`src/rtl/vga_pkg.sv`:
```
// Shared types and constants for the VGA framebuffer pattern writer.
package vga_pkg;

    localparam int COLOUR_WIDTH = 8;

    typedef enum logic [1:0] {
        MODE_CHEQUER = 2'd0,
        MODE_VSTRIPE = 2'd1,
        MODE_HSTRIPE = 2'd2,
        MODE_SOLID   = 2'd3
    } mode_e;

    typedef enum logic [1:0] {
        ST_IDLE  = 2'd0,
        ST_LATCH = 2'd1,
        ST_FILL  = 2'd2,
        ST_WAIT  = 2'd3
    } state_e;

    // Pixel value for a mode, given the tile-select bits of the column and row.
    function automatic logic pattern_bit(input mode_e mode, input logic xs_bit, input logic y_bit);
        logic pix;
        pix = 1'b1;
        case (mode)
            MODE_CHEQUER: pix = xs_bit ^ y_bit;
            MODE_VSTRIPE: pix = xs_bit;
            MODE_HSTRIPE: pix = y_bit;
            default:      pix = 1'b1;
        endcase
        return pix;
    endfunction

endpackage

```
`src/rtl/vga_pattern_writer_if.sv`:
```
// Framebuffer write port: the pattern writer is the master, the framebuffer the slave.
interface vga_pattern_writer_if #(
    parameter int ADDR_WIDTH = 15
);
    logic [ADDR_WIDTH-1:0] FB_ADDR;
    logic                  FB_DATA;
    logic                  FB_WE;

    modport master (output FB_ADDR, output FB_DATA, output FB_WE);
    modport slave  (input  FB_ADDR, input  FB_DATA, input  FB_WE);
endinterface

```
`src/rtl/vga_tick_gen.sv`:
```
// Free-running period counter; TICK_OUT pulses for one cycle each time it wraps.
module vga_tick_gen #(
    parameter int TICK_WIDTH = 26,
    parameter int TICK_MAX   = 50_000_000
) (
    input  logic CLK,
    input  logic RESET,
    output logic TICK_OUT
);
    localparam logic [TICK_WIDTH-1:0] CNT_LAST = TICK_WIDTH'(TICK_MAX - 1);

    logic [TICK_WIDTH-1:0] cnt;

    // NOTE: flops use non-blocking assignments so every register samples pre-edge values.
    always_ff @(posedge CLK or posedge RESET) begin
        if (RESET) begin
            cnt      <= '0;
            TICK_OUT <= 1'b0;
        end else if (cnt == CNT_LAST) begin
            cnt      <= '0;
            TICK_OUT <= 1'b1;
        end else begin
            cnt      <= cnt + 1'b1;
            TICK_OUT <= 1'b0;
        end
    end
endmodule

```
`src/rtl/vga_pattern_writer.sv`:
```
// Sweeps the 1-bit framebuffer with a selectable pattern once per period tick.
// Define VGA_PATTERN_SCROLL_EN to make the stripe/chequer patterns scroll one pixel per refill.
module vga_pattern_writer
    import vga_pkg::*;
#(
    parameter int H_PIXELS   = 160,
    parameter int V_PIXELS   = 120,
    parameter int ADDR_WIDTH = 15,
    parameter int TILE_LOG2  = 3,
    parameter int TICK_WIDTH = 26,
    parameter int TICK_MAX   = 50_000_000
) (
    input  logic                         CLK,
    input  logic                         RESET,
    input  logic                         ENABLE_IN,
    input  logic [1:0]                   MODE_IN,
    vga_pattern_writer_if.master         fb,
    output logic [2*COLOUR_WIDTH-1:0]    COLOURS_OUT,
    output logic                         BUSY_OUT,
    output logic                         FRAME_DONE
);
    localparam int X_W = $clog2(H_PIXELS);
    localparam int Y_W = $clog2(V_PIXELS);
    localparam int S_W = TILE_LOG2 + 1;
    localparam logic [X_W-1:0] X_LAST = X_W'(H_PIXELS - 1);
    localparam logic [Y_W-1:0] Y_LAST = Y_W'(V_PIXELS - 1);

    state_e                  state;
    mode_e                   mode_q;
    logic [X_W-1:0]          x;
    logic [Y_W-1:0]          y;
    logic [ADDR_WIDTH-1:0]   addr;
    logic [COLOUR_WIDTH-1:0] colour_cnt;
    logic                    tick;
    logic [S_W-1:0]          scroll_use;
    logic                    xs_bit;
    logic                    pix;

    vga_tick_gen #(
        .TICK_WIDTH (TICK_WIDTH),
        .TICK_MAX   (TICK_MAX)
    ) u_tick (
        .CLK      (CLK),
        .RESET    (RESET),
        .TICK_OUT (tick)
    );

    always_ff @(posedge CLK or posedge RESET) begin
        if (RESET) colour_cnt <= '0;
        else if (tick) colour_cnt <= colour_cnt + 1'b1;
    end

    assign COLOURS_OUT = {colour_cnt, {COLOUR_WIDTH{1'b1}}};

`ifdef VGA_PATTERN_SCROLL_EN
    logic [S_W-1:0] scroll_q;

    // The frame being latched uses the count from before this LATCH, so the first frame is unscrolled.
    always_ff @(posedge CLK or posedge RESET) begin
        if (RESET) begin
            scroll_q   <= '0;
            scroll_use <= '0;
        end else if (state == ST_LATCH) begin
            scroll_q   <= scroll_q + 1'b1;
            scroll_use <= scroll_q;
        end
    end
`else
    assign scroll_use = '0;
`endif

    // NOTE: give every always_comb output a default first so no latch is inferred.
    always_comb begin
        xs_bit = 1'((x[S_W-1:0] + scroll_use) >> TILE_LOG2);
        pix    = pattern_bit(mode_q, xs_bit, y[TILE_LOG2]);
    end

    always_ff @(posedge CLK or posedge RESET) begin
        if (RESET) begin
            state      <= ST_IDLE;
            mode_q     <= MODE_CHEQUER;
            x          <= '0;
            y          <= '0;
            addr       <= '0;
            fb.FB_ADDR <= '0;
            fb.FB_DATA <= 1'b0;
            fb.FB_WE   <= 1'b0;
            BUSY_OUT   <= 1'b0;
            FRAME_DONE <= 1'b0;
        end else begin
            fb.FB_WE   <= 1'b0;
            FRAME_DONE <= 1'b0;
            case (state)
                ST_IDLE: begin
                    if (ENABLE_IN) begin
                        state    <= ST_LATCH;
                        BUSY_OUT <= 1'b1;
                    end
                end
                ST_LATCH: begin
                    mode_q   <= mode_e'(MODE_IN);
                    x        <= '0;
                    y        <= '0;
                    addr     <= '0;
                    state    <= ST_FILL;
                    BUSY_OUT <= 1'b1;
                end
                ST_FILL: begin
                    fb.FB_WE   <= 1'b1;
                    fb.FB_ADDR <= addr;
                    fb.FB_DATA <= pix;
                    addr       <= addr + 1'b1;
                    if (x == X_LAST) begin
                        x <= '0;
                        if (y == Y_LAST) begin
                            state      <= ST_WAIT;
                            BUSY_OUT   <= 1'b0;
                            FRAME_DONE <= 1'b1;
                        end else begin
                            y <= y + 1'b1;
                        end
                    end else begin
                        x <= x + 1'b1;
                    end
                end
                ST_WAIT: begin
                    // Ticks seen during FILL are dropped; only a tick here restarts.
                    if (tick) begin
                        state    <= ENABLE_IN ? ST_LATCH : ST_IDLE;
                        BUSY_OUT <= ENABLE_IN;
                    end
                end
                default: state <= ST_IDLE;
            endcase
        end
    end
endmodule
```
`src/flat_wrapper.sv`:
```
// flat-port wrapper written by rule: the top's interface ports become plain ports
module vga_pattern_writer_flat import vga_pkg::*;
#(
    parameter int H_PIXELS   = 160,
    parameter int V_PIXELS   = 120,
    parameter int ADDR_WIDTH = 15,
    parameter int TILE_LOG2  = 3,
    parameter int TICK_WIDTH = 26,
    parameter int TICK_MAX   = 50_000_000
)
  (CLK, RESET, ENABLE_IN, MODE_IN, COLOURS_OUT, BUSY_OUT, FRAME_DONE, fb_FB_ADDR, fb_FB_DATA, fb_FB_WE);
  vga_pattern_writer_if #(.ADDR_WIDTH(ADDR_WIDTH)) fb_i ();
  input  logic CLK;
  input  logic RESET;
  input  logic ENABLE_IN;
  input  logic [1:0] MODE_IN;
  output logic [2*COLOUR_WIDTH-1:0] COLOURS_OUT;
  output logic BUSY_OUT;
  output logic FRAME_DONE;
  output wire logic [$bits(fb_i.FB_ADDR)-1:0] fb_FB_ADDR;
  output wire logic [$bits(fb_i.FB_DATA)-1:0] fb_FB_DATA;
  output wire logic [$bits(fb_i.FB_WE)-1:0] fb_FB_WE;
  assign fb_FB_ADDR = fb_i.FB_ADDR;
  assign fb_FB_DATA = fb_i.FB_DATA;
  assign fb_FB_WE = fb_i.FB_WE;
  vga_pattern_writer #(.H_PIXELS(H_PIXELS), .V_PIXELS(V_PIXELS), .ADDR_WIDTH(ADDR_WIDTH), .TILE_LOG2(TILE_LOG2), .TICK_WIDTH(TICK_WIDTH), .TICK_MAX(TICK_MAX)) u_core (.CLK(CLK), .RESET(RESET), .ENABLE_IN(ENABLE_IN), .MODE_IN(MODE_IN), .fb(fb_i), .COLOURS_OUT(COLOURS_OUT), .BUSY_OUT(BUSY_OUT), .FRAME_DONE(FRAME_DONE));
endmodule
```
`config.mk`:
```
export PLATFORM = asap7
export DESIGN_NAME = vga_pattern_writer_flat
export DESIGN_NICKNAME = d
export VERILOG_FILES = /design/src/rtl/vga_pkg.sv /design/src/rtl/vga_pattern_writer_if.sv /design/src/rtl/vga_tick_gen.sv /design/src/rtl/vga_pattern_writer.sv /design/src/flat_wrapper.sv
export SDC_FILE = /design/constraint.sdc
export NUM_CORES = 1
export LEC_CHECK = 0
export ABC_AREA = 1
export BUFFER_PORTS_ARGS = -buffer_cell BUFx4_ASAP7_75t_R
export CORE_UTILIZATION = 25
export CORNER = BC
export CTS_CLUSTER_DIAMETER = 5
export CTS_CLUSTER_SIZE = 10
export DETAILED_ROUTE_END_ITERATION = 7
export HOLD_SLACK_MARGIN = 5.0
export PLACE_DENSITY = 0.38
export REMOVE_ABC_BUFFERS = 1
export SLEW_MARGIN = 5
export SYNTH_ARGS = -nofsm -noshare
export SYNTH_HDL_FRONTEND = slang
export SYNTH_SLANG_ARGS = --single-unit
```
`constraint.sdc`:
```
# times in ps, capacitances in fF
create_clock -name CLK -period 640 [get_ports CLK]
set_input_delay 160 -clock CLK [delete_from_list [all_inputs] [get_ports CLK]]
set_output_delay 160 -clock CLK [all_outputs]
set_load 0.5 [all_outputs]
```
==> results.py, run 1 <==
metrics = {
    "floorplan": {
        "core_region_area_sq_um": 292,
        "die_y_um": 19.2,
        "rows": 63,
        "initial_utilization_pct": 25.3,
        "die_area_sq_um": 369,
        "die_w_um": 19.2,
        "ios": 40,
    },
    "sta": {
        "post-route-period-util_pct": 53.9,
        "clock.fmax_mhz": 2900,
        "period_needed_ps": 345,
        "hold_viol_final": 0,
        "clock_skew_ps": 4.34,
        "relSlewSlack_pct": 31.6,
        "fin_setup_tns_ps": 0,
        "rsz0062_at_grt": "false",
        "slew_viol_final": 0,
        "tightest_slew_ps": 219,
        "setup_viol": 0,
    },
    "logic_synthesis": {
        "synth_top_area_cell": "DFFASRHQNx1",
        "seq_area_frac_synth_pct": 45.1,
        "syn_area_sq_um": 74.0,
        "synth_warnings": 1,
        "ys_ff_latch": 88,
        "syn_area_per_cell_sq_um": 0.138,
        "synth_top_cells_by_area": "DFFASRHQNx1 (45%), NOR2x1 (11%), NAND2x1 (8.4%)",
        "yosysMostFrequentCell": "NOR2x1",
        "synthArstFlopShare_pct": 100,
        "yosysTopAreaCellShare_pct": 45.1,
        "synth_top_cells_by_count": "NOR2x1 (89), DFFASRHQNx1 (88), INVx1 (80)",
        "synth_ff_type": "DFFASRHQNx1",
        "syn_inst": 536,
        "ys_types": 31,
    },
    "global_routing": {
        "grt_max_degree": 61,
        "grt-ovfl-total": 0,
        "grt_pass1_vias": 4340,
        "grt_pass1_wl_um": 2180,
        "gr-usage-all-layers_pct": 4.68,
    },
    "cts": {
        "cts_setup_buffers": 0,
        "htreeDepth": 3,
        "clockBufferDepth": 2,
        "cts_resized": 0,
        "ctsHoldBuffers": 0,
        "cts-root-buf": "BUFx4",
        "insertion_delay_ps": 51,
        "cts_buffers": 9,
        "tritoncts": "done",
        "path_clk_slew_ps": 22,
        "cts_sinks": 88,
    },
    "power_and_ir_drop": {
        "cellPowerDensity_nw_per_um2": 3100,
        "fin_total_pwr_w": 0.000266,
        "peakVddDrop_mv": 0.748,
        "p_leak_nw": 41.8,
    },
    "final_layout": {
        "nets": 661,
        "drive_gt1_share_pct": 17.1,
        "fin_area_sq_um": 85.5,
        "n_antenna_cell": 0,
        "areaGrowthSynthToFinish_pct": 15.5,
    },
    "routing": {
        "drt_iter0_markers": 122,
        "drc": 0,
        "routedWlPerCell_um": 1.73,
        "routed_wl_um": 1360,
        "vias_per_cell": 5.80,
        "drtAntennaViolNets": 0,
        "wl_m4_um": 62,
        "drt_pre_antenna_iters": 4,
        "wl_m2_um": 617,
        "dr_total_vias": 4563,
        "m3_length_um": 652,
    },
    "critical_path": {
        "cp_data_arrival_time_ps": 381,
        "r2r-end": "u_core.x[7]$_DFFE_PP0P_",
        "rr_startpoint": "u_core.state[1]$_DFFE_PP0P_",
        "crit_type": "flip-flop to flip-flop",
        "cp-end-kind": "flip-flop",
        "cp_max_fo": 43,
        "r2r_cells": 7,
        "r2r_slack_ps": 295,
        "worstPathRequired_ps": 676,
        "startpoint_type": "flip-flop",
    },
    "outcome": {
        "status": "completed",
    },
    "hold_path": {
        "hp-class": "flip-flop to flip-flop",
        "min_path_cells": 0,
        "hold_start": "u_core.u_tick.cnt[0]$_DFF_PP0_",
        "hold_end": "u_core.u_tick.cnt[0]$_DFF_PP0_",
    },
    "place": {
        "portBuffers": 31,
        "dp.final_hpwl_um": 985,
        "post_dp_cell_area_sq_um": 83.6,
        "gp_congestion": 0.518,
    },
    "flow_run": {
        "max_cap_violations": 0,
    },
}
cell usage in the layout, fill, tap and decap left out:
master / instances
AND2x2: 12
AND3x1: 14
AND4x1: 5
AO21x1: 39
AO31x2: 1
AO32x1: 4
AOI21x1: 19
AOI22x1: 1
BUFx3: 1
BUFx4: 40
BUFx8: 2
CKINVDCx5p33: 1
DFFASRHQNx1: 88
INVx1: 79
INVx2: 8
INVx3: 2
INVx4: 2
INVx5: 1
NAND2x1: 71
NAND2x2: 4
NAND3x1: 8
NOR2x1: 89
NOR2x2: 5
NOR3x1: 6
OA211x2: 1
OA21x2: 5
OA22x2: 1
OAI21x1: 23
OAI22x1: 3
OR2x2: 3
OR4x1: 3
TIEHIx1: 96
XNOR2x2: 3
XOR2x2: 21
routing by layer:
metal  track usage, %  share of wire, %  vias up
M3               9.14                48      124
M4               1.12               4.5       29
M1                  -                 -     1804
M5               1.47               2.3        0
M6                  0                 0        0
M2               11.2                45     2606
M7                  0                 0        -
critical path, stage by stage, from the launching register on:
cell,delay [ps]
DFFASRHQNx1,71
INVx3,18
NAND2x2,54
INVx2,71
NOR2x2,35
INVx2,15
OR2x2,21
OAI21x1,5
state kept, by name, indices dropped and copies added, names as in the netlist:
register / cells
u_core.fb.FB_DATA: 1
u_core.x: 8
u_core.fb.FB_ADDR: 15
u_core.fb.FB_WE: 1
u_core.u_tick.cnt: 26
u_core.mode_q: 2
u_core.colour_cnt: 8
u_core.state: 2
u_core.y: 7
u_core.FRAME_DONE: 1
u_core.u_tick.TICK_OUT: 1
u_core.BUSY_OUT: 1
u_core.addr: 15
power by group:
part / switching [W] / internal (W) / leakage, nW
Clock: 0.0000796 / 0.0000533 / 1.34
Combinational: 0.00000962 / 0.000000988 / 31.3
Sequential: 0 / 0.000122 / 9.22
cells by family after synthesis:
group,count (synthesis),share of synthesized area [%]
and+or+nand+nor,220,28.2
buffers and inverters,106,7.44
AOI/OAI and AO/OA,97,14.0
DFF,88,45.1
xor gates and xnor gates,24,5.20
other,1,0.0591
through the flow:
stage	setup WS [ps]	hold slack (ps)	utilization (%)	std cells
final	295	39.7	29.3	787
after global routing	300	41.2	29.3	787
after CTS	316	39.9	29.3	787
after detailed placement	319	39.9	28.6	771
after global placement	326	39.7	28.6	771
after floorplan	320	38.1	-	613
worst max path at each step:
stage	slack, ps	start	cells past startpoint	to
global placement	326	u_core.state[1]$_DFFE_PP0P_	7	u_core.x[7]$_DFFE_PP0P_
floorplan	320	RESET	1	u_core.BUSY_OUT$_DFFE_PP0P_
global route	300	u_core.state[1]$_DFFE_PP0P_	7	u_core.x[7]$_DFFE_PP0P_
CTS	316	u_core.state[1]$_DFFE_PP0P_	7	u_core.x[7]$_DFFE_PP0P_
finish	295	u_core.state[1]$_DFFE_PP0P_	7	u_core.x[7]$_DFFE_PP0P_
detailed placement	319	u_core.state[1]$_DFFE_PP0P_	7	u_core.x[7]$_DFFE_PP0P_
cell type report:
class                   instances  area [sq um]
well taps                     126          3.67
clock buffers                  11          1.27
tie cells                      96          4.20
inverters                      88          3.99
multi-input cells             341          35.1
flip-flops and latches         88          33.4
repair buffers                 32          3.25
clock inverters                 5         0.671
fillers                      1375           207
(Power assumes the default switching activity.)
==> run 2: changes to the inputs <==
clock period = 355 ps   (was 640 ps; I/O delays follow)
==> run 2 against run 1 <==
Critical path depth up 1; power rose by 83%; worst setup slack lost 200 ps; largest cell class unchanged; largest power group unchanged.
==> results.py, run 2 (same netlist as run 1, synthesis figures left out) <==
metrics = {
    "cts": {
        "cts_setup_buffers": 0,
        "htreeDepth": 3,
        "ctsHoldBuffers": 0,
        "tritoncts": "done",
        "clockBufferDepth": 2,
        "cts_sinks": 88,
        "cts-root-buf": "BUFx4",
        "path_clk_slew_ps": 23,
        "insertion_delay_ps": 51,
        "cts_resized": 0,
        "cts_buffers": 9,
    },
    "final_layout": {
        "n_antenna_cell": 0,
        "fin_util_pct": 29.4,
        "final_common_cell": "TIEHIx1",
        "mostFrequentLayoutCells": "TIEHIx1 (96), NOR2x1 (89), DFFASRHQNx1 (88)",
        "areaGrowthSynthToFinish_pct": 15.9,
        "drive_gt1_share_pct": 17.3,
        "nets": 663,
        "regMostFlops": "u_core.u_tick.cnt",
        "reg.largest.list": "u_core.u_tick.cnt x26, u_core.addr x15, u_core.fb.FB_ADDR x15",
        "largest_reg_flops": 26,
    },
    "floorplan": {
        "core_region_area_sq_um": 292,
        "die_w_um": 19.2,
        "die_area_sq_um": 369,
        "initial_utilization_pct": 25.3,
        "rows": 63,
        "die_y_um": 19.2,
        "ios": 40,
    },
    "critical_path": {
        "cp_max_fo": 27,
        "critPathSlowestCell": "DFFASRHQNx1",
        "startpoint_type": "flip-flop",
        "cp_data_arrival_time_ps": 302,
        "critPathMaxStageDelay_ps": 70,
        "cp_cell_sequence": "INVx3 -> NAND2x2 -> BUFx3 -> NOR2x1 -> AND3x1 -> NAND3x1 -> INVx1 -> NOR2x1",
        "crit_family": "simple AND/OR/NAND/NOR gates",
        "crit_type": "flip-flop to flip-flop",
        "cp-end-kind": "flip-flop",
        "r2r_slack_ps": 90,
        "cp_num_buf_inv": 3,
        "cpMostUsedCell": "NOR2x1",
        "worstPathRequired_ps": 393,
    },
    "routing": {
        "vias_per_cell": 5.78,
        "routed_wl_um": 1390,
        "drt_iter0_markers": 92,
        "drt_pre_antenna_iters": 3,
        "drtAntennaViolNets": 0,
        "drc": 0,
        "dr_total_vias": 4557,
        "routedWlPerCell_um": 1.77,
    },
    "sta": {
        "hold_viol_final": 0,
        "tightest_slew_ps": 106,
        "clock.fmax_mhz": 3780,
        "fin_setup_tns_ps": 0,
        "rsz0062_at_grt": "false",
        "post-route-period-util_pct": 74.5,
        "relSlewSlack_pct": 67.0,
        "fin_ws_ps": 90.4,
        "slew_viol_final": 0,
        "clock_skew_ps": 4.08,
        "whs_ps": 39.7,
        "setup_viol": 0,
        "period_needed_ps": 265,
    },
    "outcome": {
        "status": "completed",
    },
    "global_routing": {
        "gr-usage-all-layers_pct": 4.82,
        "grt_pass1_wl_um": 2260,
        "grt_pass1_vias": 4514,
        "grt_max_degree": 37,
        "grt-ovfl-total": 0,
    },
    "place": {
        "dp.final_hpwl_um": 1020,
        "portBuffers": 31,
        "dp_slack_ps": 96.1,
        "gp_congestion": 0.520,
    },
    "power_and_ir_drop": {
        "peakVddDrop_mv": 1.55,
        "p_leak_nw": 42.1,
        "cellPowerDensity_nw_per_um2": 5650,
    },
    "flow_run": {
        "max_cap_violations": 0,
    },
    "hold_path": {
        "hp-class": "flip-flop to flip-flop",
    },
}
## run 2: cell count changes in the layout (fill, tap and decap cells not counted)
cell / before / now
INVx4: 2 / 0
INVx5: 1 / 4
BUFx3: 1 / 2
BUFx8: 2 / 0
BUFx6f: 0 / 1
BUFx12: 0 / 1
## run 2: metrics by stage
step                power [W]  instances  instance area [sq um]
floorplan            0.000243        613                   76.7
global placement     0.000247        773                   83.8
detailed placement   0.000247        773                   83.8
CTS                  0.000491        789                   85.8
global route         0.000504        789                   85.8
finish               0.000485        789                   85.8
## run 2: area by class of cell
cell class	instances	area [sq um]
multi-input combinational	341	35.1
clock inverter	6	0.802
timing repair buffer	34	3.48
inverter	88	3.99
tap	126	3.67
clock buffer	10	1.15
tie	96	4.20
fill	1384	206
sequential	88	33.4
## run 2: worst reg2reg max path, stage by stage (launching register included)
cell and delay [ps]:
DFFASRHQNx1 70, INVx3 18, NAND2x2 34, BUFx3 47
NOR2x1 30, AND3x1 22, NAND3x1 15, INVx1 10
NOR2x1 8
## run 2: worst paths after layout
path | from | end | cells past startpoint
worst max-delay path | u_core.state[1]$_DFFE_PP0P_ | u_core.addr[8]$_DFFE_PP0P_ | 8
worst min-delay path | u_core.u_tick.cnt[0]$_DFF_PP0_ | u_core.u_tick.cnt[0]$_DFF_PP0_ | 0
worst max register to register | u_core.state[1]$_DFFE_PP0P_ | u_core.addr[8]$_DFFE_PP0P_ | 8
worst min register to register | u_core.u_tick.cnt[0]$_DFF_PP0_ | u_core.u_tick.cnt[0]$_DFF_PP0_ | 0
max in group asynchronous | RESET | u_core.colour_cnt[7]$_DFFE_PP0P_ | 3
min in group asynchronous | RESET | u_core.fb.FB_ADDR[0]$_DFFE_PP0P_ | 2
## run 2: routing by layer
layer / global-route usage, % / wire (um) / up-vias
M7: 0 / 0 / -
M6: 0 / 0 / 0
M5: 1.17 / 25 / 0
M4: 1.35 / 70 / 30
M3: 9.46 / 664 / 115
M2: 11.6 / 633 / 2604
M1: - / - / 1808
## run 2: where the power goes
group	internal, W	switching (W)
Clock	0.0000936	0.000152
Combinational	0.00000231	0.0000177
Sequential	0.000220	0
==> run 3: changes to the inputs <==
clock period = 280 ps   (was 355 ps; I/O delays follow)
==> run 3 against run 2 <==
Global-route usage is essentially flat; sequential power increased by 27%; hold slack got worse by 5.9 ps; non-clock buffer count grew 2; cell area increased by 0.27%; first-iteration DRC count down 24%; via count fell by 0.64%; sequential share of layout area shrank 0.11 points; flip-flop and latch count unchanged; highest routed layer unchanged.
==> results.py, run 3 (same netlist as run 1, synthesis figures left out) <==
metrics = {
    "global_routing": {
        "grt_use_m4_pct": 1.35,
        "grt_max_degree": 44,
        "grt_pass1_vias": 4397,
        "use_m2_pct": 11.4,
        "gr-usage-all-layers_pct": 4.83,
        "grt_pass1_wl_um": 2250,
        "grt_busiest_layer": "M2",
        "grt_use_m3_pct": 9.44,
        "grt-ovfl-total": 0,
    },
    "place": {
        "dp.final_hpwl_um": 1010,
        "dp_cells": 775,
        "portBuffers": 31,
        "gp_congestion": 0.533,
    },
    "critical_path": {
        "cp_cell_sequence": "NAND2x2 -> AOI21x1 -> AOI21x1 -> NAND2x1 -> OAI21x1",
        "rr_startpoint": "u_core.state[0]$_DFFE_PP0P_",
        "r2r-end": "u_core.y[5]$_DFFE_PP0P_",
        "critPathMaxStageDelay_ps": 62,
        "cp_num_buf_inv": 0,
        "r2r_slack_ps": 53,
        "r2r_cells": 5,
        "worstPathRequired_ps": 314,
        "cp_data_arrival_time_ps": 261,
        "startpoint_type": "flip-flop",
        "cp_max_fo": 15,
        "cp-end-kind": "flip-flop",
        "critPathSlowestCell": "DFFASRHQNx1",
        "cpMostUsedCell": "AOI21x1",
        "crit_type": "flip-flop to flip-flop",
        "crit_family": "compound AO/OA/AOI/OAI gates",
    },
    "cts": {
        "cts_buffers": 9,
        "insertion_delay_ps": 50,
        "htreeDepth": 3,
        "cts-root-buf": "BUFx4",
        "cts_resized": 0,
        "cts_sinks": 88,
        "tritoncts": "done",
        "clockBufferDepth": 2,
        "path_clk_slew_ps": 22,
        "cts_setup_buffers": 0,
        "ctsHoldBuffers": 0,
    },
    "final_layout": {
        "mostFrequentLayoutCells": "TIEHIx1 (96), NOR2x1 (89), DFFASRHQNx1 (88)",
        "nFillCells": 1354,
        "n_antenna_cell": 0,
        "final_common_cell": "TIEHIx1",
        "stdcell_count": 791,
        "largest_reg_flops": 26,
        "drive_gt1_share_pct": 17.6,
        "nets": 665,
        "regMostFlops": "u_core.u_tick.cnt",
        "reg.largest.list": "u_core.u_tick.cnt x26, u_core.addr x15, u_core.fb.FB_ADDR x15",
        "areaGrowthSynthToFinish_pct": 16.2,
    },
    "sta": {
        "hold_viol_final": 0,
        "rsz0062_at_grt": "false",
        "post-route-period-util_pct": 80.9,
        "clock.fmax_mhz": 4410,
        "period_needed_ps": 227,
        "clock_skew_ps": 4.11,
        "setup_viol": 0,
        "tightest_slew_ps": 108,
        "fin_setup_tns_ps": 0,
        "relSlewSlack_pct": 66.3,
        "slew_viol_final": 0,
    },
    "power_and_ir_drop": {
        "peakVddDrop_mv": 2.15,
        "fin_total_pwr_w": 0.000632,
        "p_leak_nw": 42.7,
        "cellPowerDensity_nw_per_um2": 7350,
    },
    "routing": {
        "routed_wl_um": 1390,
        "routedWlPerCell_um": 1.75,
        "vias_per_cell": 5.72,
        "drt_pre_antenna_iters": 3,
        "drtAntennaViolNets": 0,
        "dr_total_vias": 4528,
        "drt_iter0_markers": 70,
        "drc": 0,
    },
    "hold_path": {
        "hp-class": "input port to async pin",
    },
    "floorplan": {
        "core_region_area_sq_um": 292,
        "die_y_um": 19.2,
        "die_w_um": 19.2,
        "initial_utilization_pct": 25.3,
        "die_area_sq_um": 369,
        "rows": 63,
        "ios": 40,
    },
    "outcome": {
        "status": "completed",
    },
    "flow_run": {
        "max_cap_violations": 0,
    },
}
==> run 3: cell types whose count changed in the layout (fill, tap and decap cells not counted), sizes merged <==
cell,change
BUF,+5
INV,-2
CKINVDC,-1
==> run 3: report_power, final <==
| group | internal [W] | total (W) | switching (W) |
|---|---|---|---|
| combinational | 0.00000322 | 0.0000256 | 0.0000223 |
| clock | 0.000153 | 0.000328 | 0.000175 |
| sequential | 0.000279 | 0.000279 | 0 |
| total | 0.000434 | 0.000632 | 0.000197 |
==> run 3: worst max-delay path by stage <==
stage / startpoint / endpoint / slack (ps) / cells after the start
floorplan: u_core.state[1]$_DFFE_PP0P_ / u_core.x[7]$_DFFE_PP0P_ / 6 / 7
global placement: u_core.state[0]$_DFFE_PP0P_ / u_core.y[0]$_DFFE_PP0P_ / 60 / 4
detailed placement: u_core.state[0]$_DFFE_PP0P_ / u_core.y[0]$_DFFE_PP0P_ / 55 / 4
CTS: u_core.state[0]$_DFFE_PP0P_ / u_core.y[0]$_DFFE_PP0P_ / 52 / 4
global route: u_core.state[0]$_DFFE_PP0P_ / u_core.y[5]$_DFFE_PP0P_ / 45 / 5
finish: u_core.state[0]$_DFFE_PP0P_ / u_core.y[5]$_DFFE_PP0P_ / 53 / 5
==> run 3: layer usage <==
| metal | vias to the layer above | routed length, um |
|---|---|---|
| M3 | 118 | 672 |
| M5 | 0 | 31 |
| M4 | 28 | 69 |
| M2 | 2570 | 612 |
| M6 | 0 | 0 |
| M7 | - | 0 |
| M1 | 1812 | - |
==> run 3: layout make-up <==
type	count	area, sq um	area share [%]
clock buffer	13	1.63	1.90
clock inverter	3	0.262	0.305
inverter	88	3.99	4.64
multi-input combinational	341	35.1	40.8
sequential	88	33.4	38.8
tap	126	3.67	4.27
tie	96	4.20	4.88
timing repair buffer	36	3.78	4.39
==> run 3: through the flow <==
step                area [sq um]  hold WS (ps)  worst slack, ps  utilization, %
finish                      86.0          33.8             53.4            29.4
floorplan                   76.7          38.1             6.19               -
CTS                         86.0          33.0             51.8            29.4
global route                86.0          31.7             45.2            29.4
detailed placement          84.1          39.6             54.9            28.8
global placement            84.1          39.6             59.5            28.8
